[src/rtl/v_mem_pkg.sv]
// Shared encodings for the vector memory sequencer: element count, access widths, FSM states.
package v_mem_pkg;

  localparam int NELEM = 4;
  localparam int IDX_W = 2;

  localparam logic [2:0] WIDTH_BYTE = 3'b000;
  localparam logic [2:0] WIDTH_HALF = 3'b101;
  localparam logic [2:0] WIDTH_WORD = 3'b110;

  typedef enum logic [1:0] {
    IDLE,
    ISSUE,
    WAIT,
    DONE
  } state_e;

  function automatic logic width_legal(input logic [2:0] w);
    return (w == WIDTH_BYTE) || (w == WIDTH_HALF) || (w == WIDTH_WORD);
  endfunction

endpackage

[src/rtl/v_mem_lane.sv]
// Per-element address generation, byte enables, store lane replication and load lane extraction.
module v_mem_lane
  import v_mem_pkg::*;
#(
  parameter int AW = 32
) (
  input  logic [AW-1:0]    base,
  input  logic [AW-1:0]    stride,
  input  logic             strided,
  input  logic [2:0]       width,
  input  logic [IDX_W-1:0] idx,
  input  logic [31:0]      elem_wdata,
  input  logic [31:0]      mem_rdata,
  output logic [AW-1:0]    addr,
  output logic [3:0]       be,
  output logic [31:0]      wdata,
  output logic [31:0]      ld_data,
  output logic             misaligned
);

  logic [AW-1:0] step;
  logic [AW-1:0] ea;
  logic [1:0]    off;
  logic [31:0]   shifted;

  always_comb begin
    // NOTE: every output of this block gets a default first, so no path can infer a latch.
    step       = AW'(1);
    be         = 4'b0000;
    wdata      = 32'h0;
    ld_data    = 32'h0;
    misaligned = 1'b0;

    if (strided) step = stride;
    else if (width == WIDTH_WORD) step = AW'(4);
    else if (width == WIDTH_HALF) step = AW'(2);

    // Wraps modulo 2^AW, so a negative stride in two's complement walks downward.
    ea      = base + step * AW'(idx);
    off     = ea[1:0];
    addr    = {ea[AW-1:2], 2'b00};
    shifted = mem_rdata >> {off, 3'b000};

    case (width)
      WIDTH_BYTE: begin
        be      = 4'b0001 << off;
        wdata   = {4{elem_wdata[7:0]}};
        ld_data = {24'h0, shifted[7:0]};
      end
      WIDTH_HALF: begin
        be         = 4'b0011 << {off[1], 1'b0};
        wdata      = {2{elem_wdata[15:0]}};
        ld_data    = {16'h0, shifted[15:0]};
        misaligned = off[0];
      end
      WIDTH_WORD: begin
        be         = 4'b1111;
        wdata      = elem_wdata;
        ld_data    = shifted;
        misaligned = (off != 2'b00);
      end
      default: ;
    endcase
  end

endmodule

[src/rtl/v_mem_seq.sv]
// Vector memory sequencer: splits a 4-element load/store into single-word memory transactions.
// Optional build macro VMEM_SEQ_ALIGN_CHK_EN stops at the first misaligned element and raises err.
module v_mem_seq #(
  parameter int NELEM = v_mem_pkg::NELEM,
  parameter int AW    = 32
) (
  input  logic          clk,
  input  logic          rst,
  input  logic          req_valid,
  output logic          req_ready,
  input  logic          req_store,
  input  logic [2:0]    req_width,
  input  logic [1:0]    req_mop,
  input  logic [AW-1:0] req_base,
  input  logic [AW-1:0] req_stride,
  input  logic [127:0]  req_wdata,
  output logic          mem_valid,
  input  logic          mem_ready,
  output logic          mem_we,
  output logic [AW-1:0] mem_addr,
  output logic [3:0]    mem_be,
  output logic [31:0]   mem_wdata,
  input  logic          mem_rvalid,
  input  logic [31:0]   mem_rdata,
  output logic          done,
  output logic [127:0]  rdata,
  output logic          err
);

  import v_mem_pkg::*;

  localparam logic [IDX_W-1:0] LAST = IDX_W'(NELEM - 1);

  state_e           state;
  logic [IDX_W-1:0] idx;
  logic             err_q;
  logic             store_q;
  logic             strided_q;
  logic [2:0]       width_q;
  logic [AW-1:0]    base_q;
  logic [AW-1:0]    stride_q;
  logic [127:0]     wdata_q;
  logic [31:0]      ld_data;
  logic             misaligned;
  logic             block;
  logic             accept;

  // Only mop[1] (strided vs unit-stride) affects addressing.
  logic unused_mop;
  assign unused_mop = req_mop[0];

  v_mem_lane #(.AW(AW)) u_lane (
    .base       (base_q),
    .stride     (stride_q),
    .strided    (strided_q),
    .width      (width_q),
    .idx        (idx),
    .elem_wdata (wdata_q[{idx, 5'b00000} +: 32]),
    .mem_rdata  (mem_rdata),
    .addr       (mem_addr),
    .be         (mem_be),
    .wdata      (mem_wdata),
    .ld_data    (ld_data),
    .misaligned (misaligned)
  );

`ifdef VMEM_SEQ_ALIGN_CHK_EN
  assign block = misaligned;
  assign err   = err_q;
`else
  logic unused_chk;
  assign unused_chk = misaligned ^ err_q;
  assign block      = 1'b0;
  assign err        = 1'b0;
`endif

  assign accept    = (state == IDLE) && req_valid && !rst;
  assign req_ready = (state == IDLE) && !rst;
  assign mem_valid = (state == ISSUE) && !block && !rst;
  assign mem_we    = store_q;
  assign done      = (state == DONE) && !rst;

  // NOTE: request fields are pure datapath, captured on acceptance before use, so they carry no reset.
  always_ff @(posedge clk) begin
    if (accept) begin
      store_q   <= req_store;
      strided_q <= req_mop[1];
      width_q   <= req_width;
      base_q    <= req_base;
      stride_q  <= req_stride;
      wdata_q   <= req_wdata;
    end
  end

  // NOTE: all sequential state uses non-blocking assignments so every register samples pre-edge values.
  always_ff @(posedge clk) begin
    if (rst) begin
      state <= IDLE;
      idx   <= '0;
      rdata <= '0;
      err_q <= 1'b0;
    end else begin
      case (state)
        IDLE: begin
          if (req_valid) begin
            idx   <= '0;
            rdata <= '0;
            err_q <= 1'b0;
            state <= width_legal(req_width) ? ISSUE : DONE;
          end
        end
        ISSUE: begin
          if (block) begin
            err_q <= 1'b1;
            state <= DONE;
          end else if (mem_ready) begin
            if (!store_q)          state <= WAIT;
            else if (idx == LAST)  state <= DONE;
            else                   idx   <= idx + 1'b1;
          end
        end
        WAIT: begin
          if (mem_rvalid) begin
            rdata[{idx, 5'b00000} +: 32] <= ld_data;
            if (idx == LAST) begin
              state <= DONE;
            end else begin
              idx   <= idx + 1'b1;
              state <= ISSUE;
            end
          end
        end
        DONE:    state <= IDLE;
        default: state <= IDLE;
      endcase
    end
  end

endmodule

[config.mk]
export PLATFORM = ihp-sg13g2
export DESIGN_NAME = v_mem_seq
export DESIGN_NICKNAME = d
export VERILOG_FILES = /design/src/rtl/v_mem_pkg.sv /design/src/rtl/v_mem_lane.sv /design/src/rtl/v_mem_seq.sv
export SDC_FILE = /design/constraint.sdc
export NUM_CORES = 1
export LEC_CHECK = 0
export BUFFER_PORTS_ARGS = -buffer_cell sg13g2_buf_2
export CORE_MARGIN = 20
export CORE_UTILIZATION = 57
export CTS_BUF_LIST = sg13g2_buf_4 sg13g2_buf_8
export DETAILED_ROUTE_END_ITERATION = 7
export HOLD_SLACK_MARGIN = 0.12
export PLACE_DENSITY = 0.83
export SLEW_MARGIN = 20
export SYNTH_ARGS = -nofsm -noshare
export SYNTH_HDL_FRONTEND = slang
export SYNTH_SLANG_ARGS = --single-unit
[constraint.sdc]
create_clock -name clk -period 2.9 [get_ports clk]
set_input_delay 0.145 -clock clk [delete_from_list [all_inputs] [get_ports clk]]
set_output_delay 0.145 -clock clk [all_outputs]
set_load 0.03 [all_outputs]
# Word-level counts from Yosys, hierarchy flattened
# Index checks and enable logic that the tools add are counted.
# totals
regBits	329
input_bits	235
# classes
shift	6
n_reduce_logical	16
n_addsub	3
mul	1
muxes	24
eq_ne	13
# ops
cell	n
$mux W128	2
$pmux W128 S2	1
$pmux W32 S3	2
$bwmux W128	1
$shift A32 B9 Y128 const A	1
$shiftx A128 B8 Y32	1
$shiftx A32 B9 Y128	1
$mux W32	2
$add A32 B32 Y32	1
$mul A32 B2 Y32	1
$shr A32 B5 Y32	1
$mux W2	13
$eq A3 B3 Y1 const B	4
$pmux W4 S3	1
$neg A7 Y9	1
$ne A2 B2 Y1 const B	4
$pmux W2 S4	1
$eq A2 B2 Y1 const B	3
$logic_not A3 Y1	2
$pmux W2 S3	1
$logic_and A1 B1 Y1	5
$reduce_and A5 Y1	1
$reduce_and A4 Y1	1
$shl A1 B2 Y4 const A	1
10 further kinds	11

# Longest topological paths before layout
# Gate-level depths: netlist of run 1.
# logic_depth
depth_word	12
depth_mapped	20
ltp_nobuf	12

# By module
# Synthesis of run 1 repeated with hierarchy kept, for this count alone.
# unflattened
hier_cells	1919
area_unflattened_um2	34371.4
# by_module_without_submodules
module	seq_area_each_um2	cells_per_inst	n_inst	area_each_um2
v_mem_seq	16117.3	1046	1	25768.7
v_mem_lane	0.0	873	1	8602.8

# Least setup slack after synthesis of run 1
# No wires, ideal clock.
# synth_path
path_type	register to output
startpoint	register width_q[2]
endpoint	output port mem_addr[30]
stages_incl_launch_ff	21
arrival_time_ns	2.289
setup_slack_ns	0.466
cell_sequence	dfrbpq_1 -> buf_8 -> nand2_2 -> buf_4 -> o21ai_1 -> buf_4 -> a21oi_1 -> or4_1 -> buf_2 -> o21ai_1 -> buf_2 -> o21ai_1 -> a21oi_1 -> buf_4 -> a221oi_1 -> or3_1 -> buf_2 -> a221oi_1 -> buf_4 -> a221oi_1 -> xnor2_1
# synth_between
elab_chain_len	6
elab_cells_between_ends	7
cone_classes	add/sub: 1; mul: 1; eq/ne: 2; mux: 3
# synth_rtl
element	line_no	source
from (decl)	v_mem_seq.sv:39	logic [2:0] width_q;
from (signal assigned)	v_mem_seq.sv:88	width_q <= req_width;
$eq A3 B3 Y1	v_mem_lane.sv:36	else if (width == WIDTH_HALF) step = AW'(2);
$mux W2	v_mem_lane.sv:36	
$mux W32 (*)	v_mem_lane.sv:35	else if (width == WIDTH_WORD) step = AW'(4);
$mux W32 (*)	v_mem_lane.sv:34	if (strided) step = stride;
$mul A32 B2 Y32 (*)	v_mem_lane.sv:39	ea = base + step * AW'(idx);
$add A32 B32 Y32 (*)	v_mem_lane.sv:39	
to (decl)	v_mem_seq.sv:20	output logic [AW-1:0] mem_addr,
# Every way passes the cells marked *; elsewhere a longest branch is shown, timed or not.

# Worst setup path after layout of run 1
# layout_path
startpoint	register idx[0]
endpoint	output port mem_addr[28]
# layout_between
elab_chain_len	2
# layout_rtl
element	line_no	source
from (decl)	v_mem_seq.sv:35	logic [IDX_W-1:0] idx;
from (signal assigned)	v_mem_seq.sv:119	else idx <= idx + 1'b1;
from (signal assigned)	v_mem_seq.sv:128	idx <= idx + 1'b1;
$mul A32 B2 Y32	v_mem_lane.sv:39	
$add A32 B32 Y32	v_mem_lane.sv:39	
# No other way between the ends.

==> results of run 1 <==
-- logic make-up after synthesis --
kind of cell           count (synthesis)
AND/OR/NAND/NOR                      622
AO/OA/AOI/OAI                        440
flip-flops                           329
buffers and inverters                297
multiplexers                         237
XOR/XNOR                             115
other                                  2
-- cell usage after synthesis (all sizes together) (24+ instances only) --
cell,instances
xor2,66
a221oi,35
nand3,49
nand2b,24
dfrbpq,329
mux4,32
mux2,205
buf,260
inv,37
nor2b,28
nor3,26
and2,69
xnor2,49
nand2,160
a22oi,173
o21ai,77
a21o,42
nor2,192
a21oi,113
-- final timing paths --
path	from	end	slack (ns)	cells past startpoint
max	idx[0]$_SDFFE_PP0P_	mem_addr[28]	-0.03	15
min	mem_rdata[31]	rdata[127]$_SDFFE_PP0P_	0.24	4
max reg2reg	strided_q$_DFFE_PP_	rdata[126]$_SDFFE_PP0P_	0.26	15
min reg2reg	rdata[62]$_SDFFE_PP0P_	rdata[62]$_SDFFE_PP0P_	0.31	2
-- sequential cells by signal, indices dropped and copies added (netlist names) --
name       flops
base_q        32
strided_q      1
idx            2
width_q        3
rdata        128
wdata_q      128
state          2
mem_we         1
stride_q      32
-- per-layer routing --
layer   vias to the layer above  share of wire  global-route usage
Metal5                        -         0.0026            0.000736
Metal1                     9142              -                   -
Metal2                     9335           0.50               0.405
Metal3                     1167           0.39               0.221
Metal4                       24           0.10              0.0284
-- what timing repair did --
item	in CTS	in global routing
endpoints found under the setup margin	18	50
hold buffers	202	0
pin swaps	18	56
hold endpoints to repair	200	0
setup buffers	23	42
resized for setup	26	53
-- placed cells by master, fill, tap and decap left out, types with 77 or more instances in the layout --
cell / Yosys / final
sg13g2_a21oi_1: 112 / 108
sg13g2_a22oi_1: 173 / 173
sg13g2_buf_1: 196 / 224
sg13g2_buf_2: 31 / 455
sg13g2_dfrbpq_1: 329 / 319
sg13g2_dlygate4sd3_1: 0 / 202
sg13g2_mux2_1: 205 / 205
sg13g2_nand2_1: 158 / 152
sg13g2_nor2_1: 192 / 190
sg13g2_o21ai_1: 77 / 77
sg13g2_tiehi: 1 / 329
-- cell type report --
| type | instances | area share |
|---|---|---|
| Clock buffer | 58 | 0.0296 |
| Clock inverter | 3 | 0.000393 |
| Inverter | 37 | 0.00452 |
| Multi-Input combinational cell | 1414 | 0.359 |
| Sequential cell | 329 | 0.349 |
| Tie cell | 332 | 0.0522 |
| Timing Repair Buffer | 906 | 0.205 |
-- power groups by stage --
| stage | clock network, uW | logic, uW | registers [uW] |
|---|---|---|---|
| 6_report | 2710 | 4180 | 7750 |
| 5_1_grt | 2850 | 4460 | 7810 |
| 4_1_cts | 2650 | 3910 | 7680 |
| 3_5_place_dp | 0 | 3680 | 7730 |
| 3_3_place_gp | 0 | 3560 | 7670 |
| 2_1_floorplan | 0 | 2940 | 7400 |
-- per-stage QoR --
step	total power, uW	instance area (um2)	cells
6_report	14600	46200	3079
5_1_grt	15100	46200	3079
4_1_cts	14200	45700	3038
3_5_place_dp	11400	40700	2752
3_3_place_gp	11200	40700	2752
2_1_floorplan	10300	37600	2372
-- critical path, stage by stage, from the launching register on --
cell,delay [ns]
sg13g2_dfrbpq_2,0.22
sg13g2_buf_1,0.09
sg13g2_nand2_1,0.06
sg13g2_xor2_1,0.19
sg13g2_xnor2_1,0.14
sg13g2_a221oi_1,0.20
sg13g2_o21ai_1,0.11
sg13g2_or4_1,0.29
sg13g2_nor4_2,0.20
sg13g2_a221oi_1,0.15
sg13g2_or3_1,0.18
sg13g2_a221oi_1,0.17
sg13g2_buf_2,0.14
sg13g2_a21o_2,0.11
sg13g2_and4_1,0.15
sg13g2_buf_8,0.09
==> run summary, run 1 <==
The setup slack after layout is -0.0327 ns. By area, the combinational part of the netlist is dominated by simple AND/OR/NAND/NOR gates. The final reports fail on negative setup slack. In this run the power spent charging and discharging nets is 4140 uW.

The relative contribution of combinational cells to total power is 0.286. The area of the mapped netlist came out at 0.0352 mm2. The worst setup path is launched from a flop. In the final layout, the share of cells above drive strength 1 is 0.187.

The fraction of the core area covered by cells at the end of the flow came out at 0.757. Compared with the post-synthesis result, the final layout area differs by 31.3%. The parity-gate share of the synthesized area counting xor and xnor cells is 0.0475. Of the total power, the share spent switching nets is 0.283.

The post-synthesis cell type count came out at 42. For this design, the sink count on the clock tree is 329. The portion of synthesized area spent on multiplexers is 0.140.

Of the post-synthesis cell area, the dominant cell type holds 0.458. Detailed routing placed a total of 10500 um of wire on Metal4. The hold violation total from the final report came out at 0. The depth of the CTS H-tree came out at 3.

The insertion delay of the later-clocked pin in the worst-skew pair is 0.31 ns. The flow ran to the end, but the final reports show violations. The row count is 65. The compound-cell area share of the yosys netlist came out at 0.132. Detailed placement finished with a half-perimeter wire length of 73000 um. The critical path data required time is 2.76 ns. For this run, the top clock speed supported by timing is 341 MHz. Data arrives at the worst endpoint at 2.79 ns. The die covers 0.0832 mm2. The max-fanout violation count is 0.

The count of antenna-violating nets left after detailed routing is 0. Dividing the detail-routed via count by the number of cells gives 6.39. In this run the vertical extent of the chip is 288 um. The area of the core is 0.0610 mm2. Along the worst path, the maximum fanout reaches 5. Summing all multi-input logic gate instances after layout gives 0.0166 mm2. For this configuration, the core starts out at a cell density of 0.577.

The average wire per standard cell is 33.9 um. The clock-pin slew on the worst setup and hold paths is 0.03 ns. The portion of total power attributed to sequential cells came out at 0.529. From left edge to right edge, the die measures 288 um.

Port buffering added 431 buffers. The number of instances in the synthesized netlist came out at 2042. The area share of and/or/nand/nor cells after synthesis is 0.149.

Setup repair after global routing could not meet its margin everywhere. The maximum root-to-sink buffer count is 3. The most instantiated flip-flop cell in the synthesis netlist is sg13g2_dfrbpq_1. The overall routing resource usage came out at 0.158. After detailed routing, the Metal3 layer carries 41200 um of wire.

The clock network power share came out at 0.185. The number of buffers created by CTS came out at 51. The worst-case hold slack came out at 0.241 ns.

The Yosys warning count is 1. The total of endpoints with negative setup slack in the final report is 4. The tightest min-delay check is of the primary input to flop type. The sequential fraction of the synthesis area came out at 0.458. The total grt overflow came out at 0. The violation count after the first detailed-route iteration came out at 1794. The final routed DRC violation total is 0. The final-report max-slew violation count came out at 0.

The sequential cells in the finished layout cover a total of 0.0161 mm2. The power density over the cells came out at 317 mW/mm2. The first-pass GRT wire length is 151000 um. TritonCTS built the clock tree. The detailed-routing wirelength on Metal2 came out at 52400 um. The clock period minus final worst setup slack came out at 2.93 ns. STA classifies the critical path endpoint as a primary output. The static leakage is 1.32 uW. The number of global-route vias before repair is 18879. The first-pass detailed-route iteration total is 5.

The setup TNS is -0.0599 ns. The root buffer cell chosen for the clock tree is sg13g2_buf_8. The worst setup slack before clock tree synthesis came out at 0.0144 ns.

The number of antenna violations at the first check in global routing came out at 0. The period utilization is 1.01. A synthesized cell averages 17.2 um2. In the post-synthesis netlist, the biggest area contributors are sg13g2_dfrbpq_1 (46%), sg13g2_mux2_1 (11%), sg13g2_a22oi_1 (5.3%). The total wirelength of the detailed-routed design came out at 104000 um. The number of storage elements in the synthesis netlist came out at 329. Internal power comes to 10500 uW. The number of inserted filler cells in the final layout came out at 2375. The actual slew at the worst max-slew pin is 0.726 ns. The congestion estimate from routability-driven global placement came to 0.624. The max-cap violation count came out at 0. By startpoint and endpoint, the worst setup path is classified as flop to primary output. The antenna diode count is 0. The maximum vdd ir drop is 5.31 mV.

Across the routed clock network, the largest skew measured is 0.0111 ns. The net count of the finished layout is 3306. The relative max-transition margin came out at 0.711. Of all cell types, the one taking the most synthesized area is sg13g2_dfrbpq_1. The detailed router placed 19668 vias in this run. The number of well-tap cells placed is 0. 436 I/O pins were placed. The pin count of the biggest net entering global routing is 9.
No activity file was read; power rests on OpenSTA's default activity.
==> run 2, diff against run 1 <==
- BUFFER_PORTS_ARGS: -buffer_cell sg13g2_buf_2 -> -buffer_cell sg13g2_buf_4
- CORE_ASPECT_RATIO: default -> 1.75
==> run summary, run 2 (same netlist as run 1, synthesis figures left out) <==
The period utilization came out at 1.04. The area occupied by multi-input gates is 0.0166 mm2. The critical path data required time came out at 2.76 ns. The startpoint identified for the worst register-to-register timing path is width_q[2]$_DFFE_PP_.

The setup slack after layout came out at -0.125 ns. The routability-driven placement congestion ratio came out at 0.627. The relative max-transition margin is 0.691. The setup TNS came out at -0.816 ns.

The startpoint of the lowest-slack hold path is mem_rdata[24]. Using the TritonRoute via totals, the vias-per-cell ratio works out to 6.48. The number of buffers created by CTS is 51. The global routing's busiest layer is Metal2.

The maximum vdd ir drop came out at 5.52 mV. The final clock skew is 0.0164 ns. The path class of the tightest hold or removal check is primary input to flop. The Metal4 usage in global routing is 0.0202.

The number of global-route vias before repair is 19045. The highest cell delay on the worst timing path came out at 0.26 ns. The actual slew at the worst max-slew pin came out at 0.774 ns. The fraction of final layout cells with drive strength greater than 1 came out at 0.186. The depth of the CTS H-tree came out at 3. The clock-pin slew on the worst setup and hold paths is 0.04 ns. The total wirelength of the detailed-routed design came out at 107000 um. The largest registers in the layout are rdata (128), wdata_q (128). The initial utilization of the core area, before any placement, comes to 0.578.

The first global-routing pass estimated 152000 um of wire. The max-fanout violation count came out at 0. Setup repair after global routing could not meet its margin everywhere. The final routed DRC violation total is 0. The Metal2 track demand over resource in global routing is 0.418. The maximum root-to-sink buffer count came out at 3. The path with the worst hold slack has its endpoint at rdata[24]$_SDFFE_PP0P_. For this design the static power due to leakage is 1.24 uW.

The number of inserted filler cells in the final layout is 2105. Detailed placement ended at an HPWL of 73700 um. The largest fanout on the critical path is 6. In the layout the commonest cells are sg13g2_buf_4 (435), sg13g2_tiehi (329), sg13g2_dfrbpq_1 (322). The first TritonRoute pass finished after 5 iterations. The fraction of the core area covered by cells at the end of the flow is 0.800. The power density over the cells is 305 mW/mm2. The overall routing resource usage is 0.161.

The worst setup path is captured at a primary output. The endpoint identified for the worst register-to-register timing path is rdata[6]$_SDFFE_PP0P_. During placement, the flow inserted port buffers numbering 431.

The critical path starts at idx[1]$_SDFFE_PP0P_. The number of stages on the worst hold path came out at 4. The checks that failed: negative setup slack. The number of instances in the placed design is 2769. TritonCTS built the clock tree. The count of antenna-violating nets left after detailed routing is 0. Summing over every cut layer, the via total after detailed routing is 20057.

The area growth from synthesis to layout is 38.4%. The insertion delay of the later-clocked pin in the worst-skew pair is 0.32 ns. The library cell used most frequently in the layout, excluding fill and tap cells, is sg13g2_buf_4. In the global route stage, Metal3 resource usage came out at 0.224.

The average wire per standard cell is 34.5 um. The violation count after the first detailed-route iteration came out at 1905. The total number of nets in the final design came out at 3325.

The number of antenna diodes in the final layout is 0. For this run the aggregate overflow at the end of global routing stands at 0. The count of pins on the block boundary came out at 436. The worst path in the final design needs a cycle of 3.03 ns, including I/O delays and setup.

Clock tree synthesis selected as its root buffer the cell sg13g2_buf_8. The max-cap violation count came out at 0. The flip-flop and latch area came out at 0.0161 mm2. The hold violation total from the final report is 0.

The area of the die is 0.0840 mm2. The number of antenna violations at the first check in global routing is 0. The pin count of the biggest net entering global routing is 9.

The design draws 14800 uW. For this run, the number of standard cells in the final layout without fillers is 3096. The y dimension of the die is 369 um. In this run the horizontal extent of the chip is 228 um. The worst-case reg-to-reg path depth came out at 14. The final-report max-slew violation count is 0. The clock sink count is 329. Across all register-to-register paths, the minimum setup slack is 0.18 ns.

The number of well-tap cells placed came out at 0. The critical path is of the flop to primary output type. The area of the core came out at 0.0609 mm2. The row count is 86. The critical path goes through buf_2, nand2_1, xor2_1, buf_1, xnor2_1, nand3_1, nand2_1, or4_1, nor4_2, a221oi_1, or3_1, a221oi_1, buf_2, a21o_2, and4_1, buf_8. Setup violations remaining at the end of the flow were counted as 10. The master of the slowest instance on the critical path is sg13g2_dfrbpq_2. The worst endpoint data arrival time came out at 2.88 ns. The flow ran to the end, but the final reports show violations. The fmax came out at 331 MHz.

STA classifies the critical path startpoint as a flop.
-- run 2: metal layers --
layer | vias up | wire length (um) | share of wire
Metal1 | 9170 | - | -
Metal2 | 9483 | 53300 | 0.50
Metal3 | 1363 | 42800 | 0.40
Metal4 | 41 | 10300 | 0.097
Metal5 | - | 516 | 0.0048
-- run 2: timing repair --
item                       in CTS  in global routing
resized for setup              28                 45
hold endpoints to repair      201                  0
setup buffers                  29                 39
pin swaps                      30                 46
setup endpoints to repair      21                 21
hold buffers                  202                  0
-- run 2: layout make-up --
class	count	area share
Inverter	37	0.00429
Clock buffer	57	0.0276
Clock inverter	2	0.000484
Sequential cell	329	0.331
Timing Repair Buffer	925	0.246
Tie cell	332	0.0495
Multi-Input combinational cell	1414	0.341
-- run 2: worst max-delay path: cells and delay by family, from the launching register on --
kind                   cells  cell delay, ns
buffers and inverters      4            0.49
flip-flops                 1            0.26
XOR/XNOR                   2            0.23
AO/OA/AOI/OAI              3            0.45
AND/OR/NAND/NOR            7            1.11
-- run 2: how the worst max path moves through the flow --
stage	to	slack [ns]	cells after the start
finish	mem_addr[28]	-0.13	16
global route	mem_addr[26]	-0.32	17
CTS	mem_addr[28]	-0.04	15
detailed placement	mem_addr[26]	0.03	16
global placement	mem_addr[28]	0.13	15
floorplan	mem_addr[30]	0.47	20
-- run 2: metrics by stage --
step / hold slack [ns] / worst slack [ns] / cell area [um2]
after CTS: 0.153 / -0.0436 / 48200
after detailed placement: 0.298 / 0.0339 / 43200
after global placement: 0.295 / 0.130 / 43200
after global routing: 0.154 / -0.321 / 48700
final: 0.181 / -0.125 / 48700
after floorplan: 0.276 / 0.466 / 37600
-- run 2: report_power, final --
group / total, uW / internal, uW / switching, uW
clock: 2720 / 1460 / 1270
combinational: 4410 / 2020 / 2390
sequential: 7700 / 7190 / 519
total: 14800 / 10700 / 4180
==> run 3, diff against run 2 <==
- clock period: 2.9 -> 3.3 ns (I/O delays scaled with it)
==> run summary, run 3 (same netlist as run 1, synthesis figures left out) <==
The static leakage came out at 1.26 uW. The run finished with clean final reports. Excluding fillers, the count of instances in the completed layout stands at 3031.

Leaving out fill and tap cells, the most frequent cell in the layout is sg13g2_buf_4. For the final database, setup skew stands at 0.0271 ns. The violation count after the first detailed-route iteration is 1905. Along the worst hold path, the cell count comes to 4. The count of buffers inserted at the top-level ports is 431.

The worst setup path is launched from a flop. Data arrives at the worst endpoint at 2.93 ns. The total grt overflow is 0. The Metal4 wire length came out at 11300 um. STA classifies the critical path endpoint as a primary output. The first-pass detailed-route iteration total is 5. The library cells used most frequently in the layout, excluding fill and tap cells, are sg13g2_buf_4 (436), sg13g2_tiehi (329), sg13g2_dfrbpq_1 (325). From bottom edge to top edge, the die measures 369 um. The die boundary width is 228 um. After detailed routing, the wire length on Metal2 is 52200 um. The setup TNS came out at 0 ns.

The initial core utilization came out at 0.578. The critical path is of the flop to primary output type. In this run the clock root is driven by a sg13g2_buf_8. The detailed-route vias per instance is 6.51.

The routability-driven placement congestion ratio is 0.628. The number of global-route vias before repair was 18976. The number of buffers created by CTS is 51. The first global-routing pass estimated 153000 um of wire.

The fmax came out at 323 MHz. The antenna diode count is 0. The depth of the CTS H-tree came out at 3. The hold violation total from the final report is 0. The largest fanout on the critical path came out at 6. The number of antenna violations at the first check in global routing came out at 0.

The CTS tree is built. Across the run, the number of max-cap violations was 0. At the pin with the least slew margin, the transition time is 0.680 ns. In this run the critical register-to-register path is captured at rdata[64]$_SDFFE_PP0P_. The path class of the tightest hold or removal check is primary input to flop. The area of the core came out at 0.0609 mm2. CTS saw 329 sinks. For this design the total switching power over the nets is 3620 uW. The total of endpoints with negative setup slack in the final report is 0. The number of placed instances, taps included, is 2736. The fraction of final layout cells with drive strength greater than 1 came out at 0.177. The HPWL after detailed placement is 73700 um. The max-fanout violation count is 0. The startpoint identified for the worst hold timing path is mem_rdata[26]. The maximum root-to-sink buffer count came out at 3. The row count came out at 86. The total wirelength of the detailed-routed design is 107000 um.

The critical path data required time came out at 3.13 ns. Once detail routing completed, the nets flagged for antenna violations numbered 0. The period utilization came out at 0.939. The worst-case reg-to-reg path depth came out at 17. The internal power came out at 9310 uW. The total number of nets in the final design is 3260. The portion of total power attributed to sequential cells is 0.523. The share of total power dissipated in combinational logic is 0.293.

IR analysis of the VDD net gives a maximum drop of 5.11 mV. The clock-pin slew on the worst setup and hold paths came out at 0.03 ns. The routed length on Metal3 came out at 42800 um. The clock period minus final worst setup slack is 3.10 ns. The pin count of the biggest net entering global routing came out at 9. The total number of vias came out at 19733. The final-report max-slew violation count is 0. The final routed DRC violation total is 0. The largest registers in the layout are rdata (128), wdata_q (128). Setup slack on the worst reg-to-reg path comes out at 0.64 ns. The beginning of the worst register-to-register path is width_q[1]$_DFFE_PP_.

Across every metal layer, demand over resource in global routing totals 0.162. The path with the worst hold slack has its endpoint at rdata[58]$_SDFFE_PP0P_. The worst pin sits at a relative slew slack of 0.729. Fill cells in the final layout number 2203. The average wire per standard cell is 35.2 um. The growth of design area from synthesis to finish came out at 36.2%. The area of the die is 0.0840 mm2.

The clock network power share is 0.184. 436 I/O pins were placed. The insertion delay of the later-clocked pin in the worst-skew pair is 0.33 ns.

The design received a total of 0 well taps at floorplan. Of the total power, the share spent switching nets is 0.280. The power density over the cells is 270 mW/mm2.
==> run 3: changes by cell type in the layout (fill, tap and decap cells not counted), moves of 5 or more <==
| cell | change |
|---|---|
| sg13g2_nor2_1 | +5 |
| sg13g2_buf_1 | -45 |
| sg13g2_buf_2 | -10 |
| sg13g2_buf_8 | -10 |
| sg13g2_nand2_2 | -6 |
| sg13g2_nand2_1 | +6 |
| sg13g2_nor2_2 | -5 |
==> run 3: power by group through the flow <==
stage                     Clock [uW]  Combinational [uW]  Sequential [uW]
after global placement             0                3300             6730
after floorplan                    0                2590             6510
after detailed placement           0                3390             6770
after CTS                       2320                3590             6720
final                           2390                3790             6770
after global routing            2520                4020             6820
==> run 3: what timing repair did <==
| action | 4_1_cts | 5_1_grt |
|---|---|---|
| pin swaps | 4 | 25 |
| endpoints found under the hold margin | 203 | 0 |
| hold buffers | 202 | 0 |
| setup endpoints to repair | 5 | 17 |
| gates resized for setup | 2 | 21 |
| setup buffers | 5 | 29 |
==> run 3: worst max path at each step <==
| stage | end | slack [ns] | cells after the start | from |
|---|---|---|---|---|
| after floorplan | mem_addr[30] | 0.85 | 20 | width_q[2]$_DFFE_PP_ |
| after global placement | mem_addr[28] | 0.36 | 15 | idx[1]$_SDFFE_PP0P_ |
| after detailed placement | mem_addr[28] | 0.30 | 15 | idx[1]$_SDFFE_PP0P_ |
| after CTS | mem_addr[26] | -0.02 | 17 | idx[1]$_SDFFE_PP0P_ |
| after global routing | mem_addr[29] | -0.02 | 16 | stride_q[11]$_DFFE_PP_ |
| final | mem_addr[28] | 0.20 | 15 | stride_q[11]$_DFFE_PP_ |
==> run 3: through the flow <==
step / hold slack [ns] / instance area, um2 / utilization / worst slack [ns] / power (uW)
3_5_place_dp: 0.300 / 42900 / 0.705 / 0.304 / 10200
3_3_place_gp: 0.294 / 42900 / 0.705 / 0.365 / 10000
5_1_grt: 0.163 / 47900 / 0.787 / -0.0240 / 13400
2_1_floorplan: 0.296 / 37600 / - / 0.846 / 9090
4_1_cts: 0.173 / 47600 / 0.783 / -0.0221 / 12600
6_report: 0.198 / 47900 / 0.787 / 0.202 / 12900
==> run 3: worst max-delay path, cell delays in order, from the launching register on <==
cell and delay, ns:
sg13g2_dfrbpq_1 0.22, sg13g2_buf_1 0.14, sg13g2_and2_1 0.10, sg13g2_a221oi_1 0.16, sg13g2_o21ai_1 0.08, sg13g2_a221oi_1 0.20
sg13g2_o21ai_1 0.13, sg13g2_or4_1 0.28, sg13g2_nor4_2 0.22, sg13g2_a221oi_1 0.17, sg13g2_or3_1 0.21, sg13g2_a221oi_1 0.15
sg13g2_buf_2 0.16, sg13g2_a21o_2 0.13, sg13g2_and4_1 0.14, sg13g2_buf_4 0.12
==> run 3: cell type report <==
class	count	area, um2	share of cell area
clock buffer	57	1340	0.0281
tie	332	2410	0.0503
clock inverter	2	23.6	0.000492
timing repair buffer	860	11300	0.236
multi-input combinational	1414	16500	0.345
sequential	329	16100	0.337
inverter	37	209	0.00435
==> run 3: routing by layer <==
metal / up-vias / GRT usage / share of wire
Metal1: 9032 / - / -
Metal2: 9312 / 0.423 / 0.49
Metal3: 1354 / 0.227 / 0.40
Metal4: 35 / 0.0203 / 0.11
Metal5: - / 0 / 0.0027
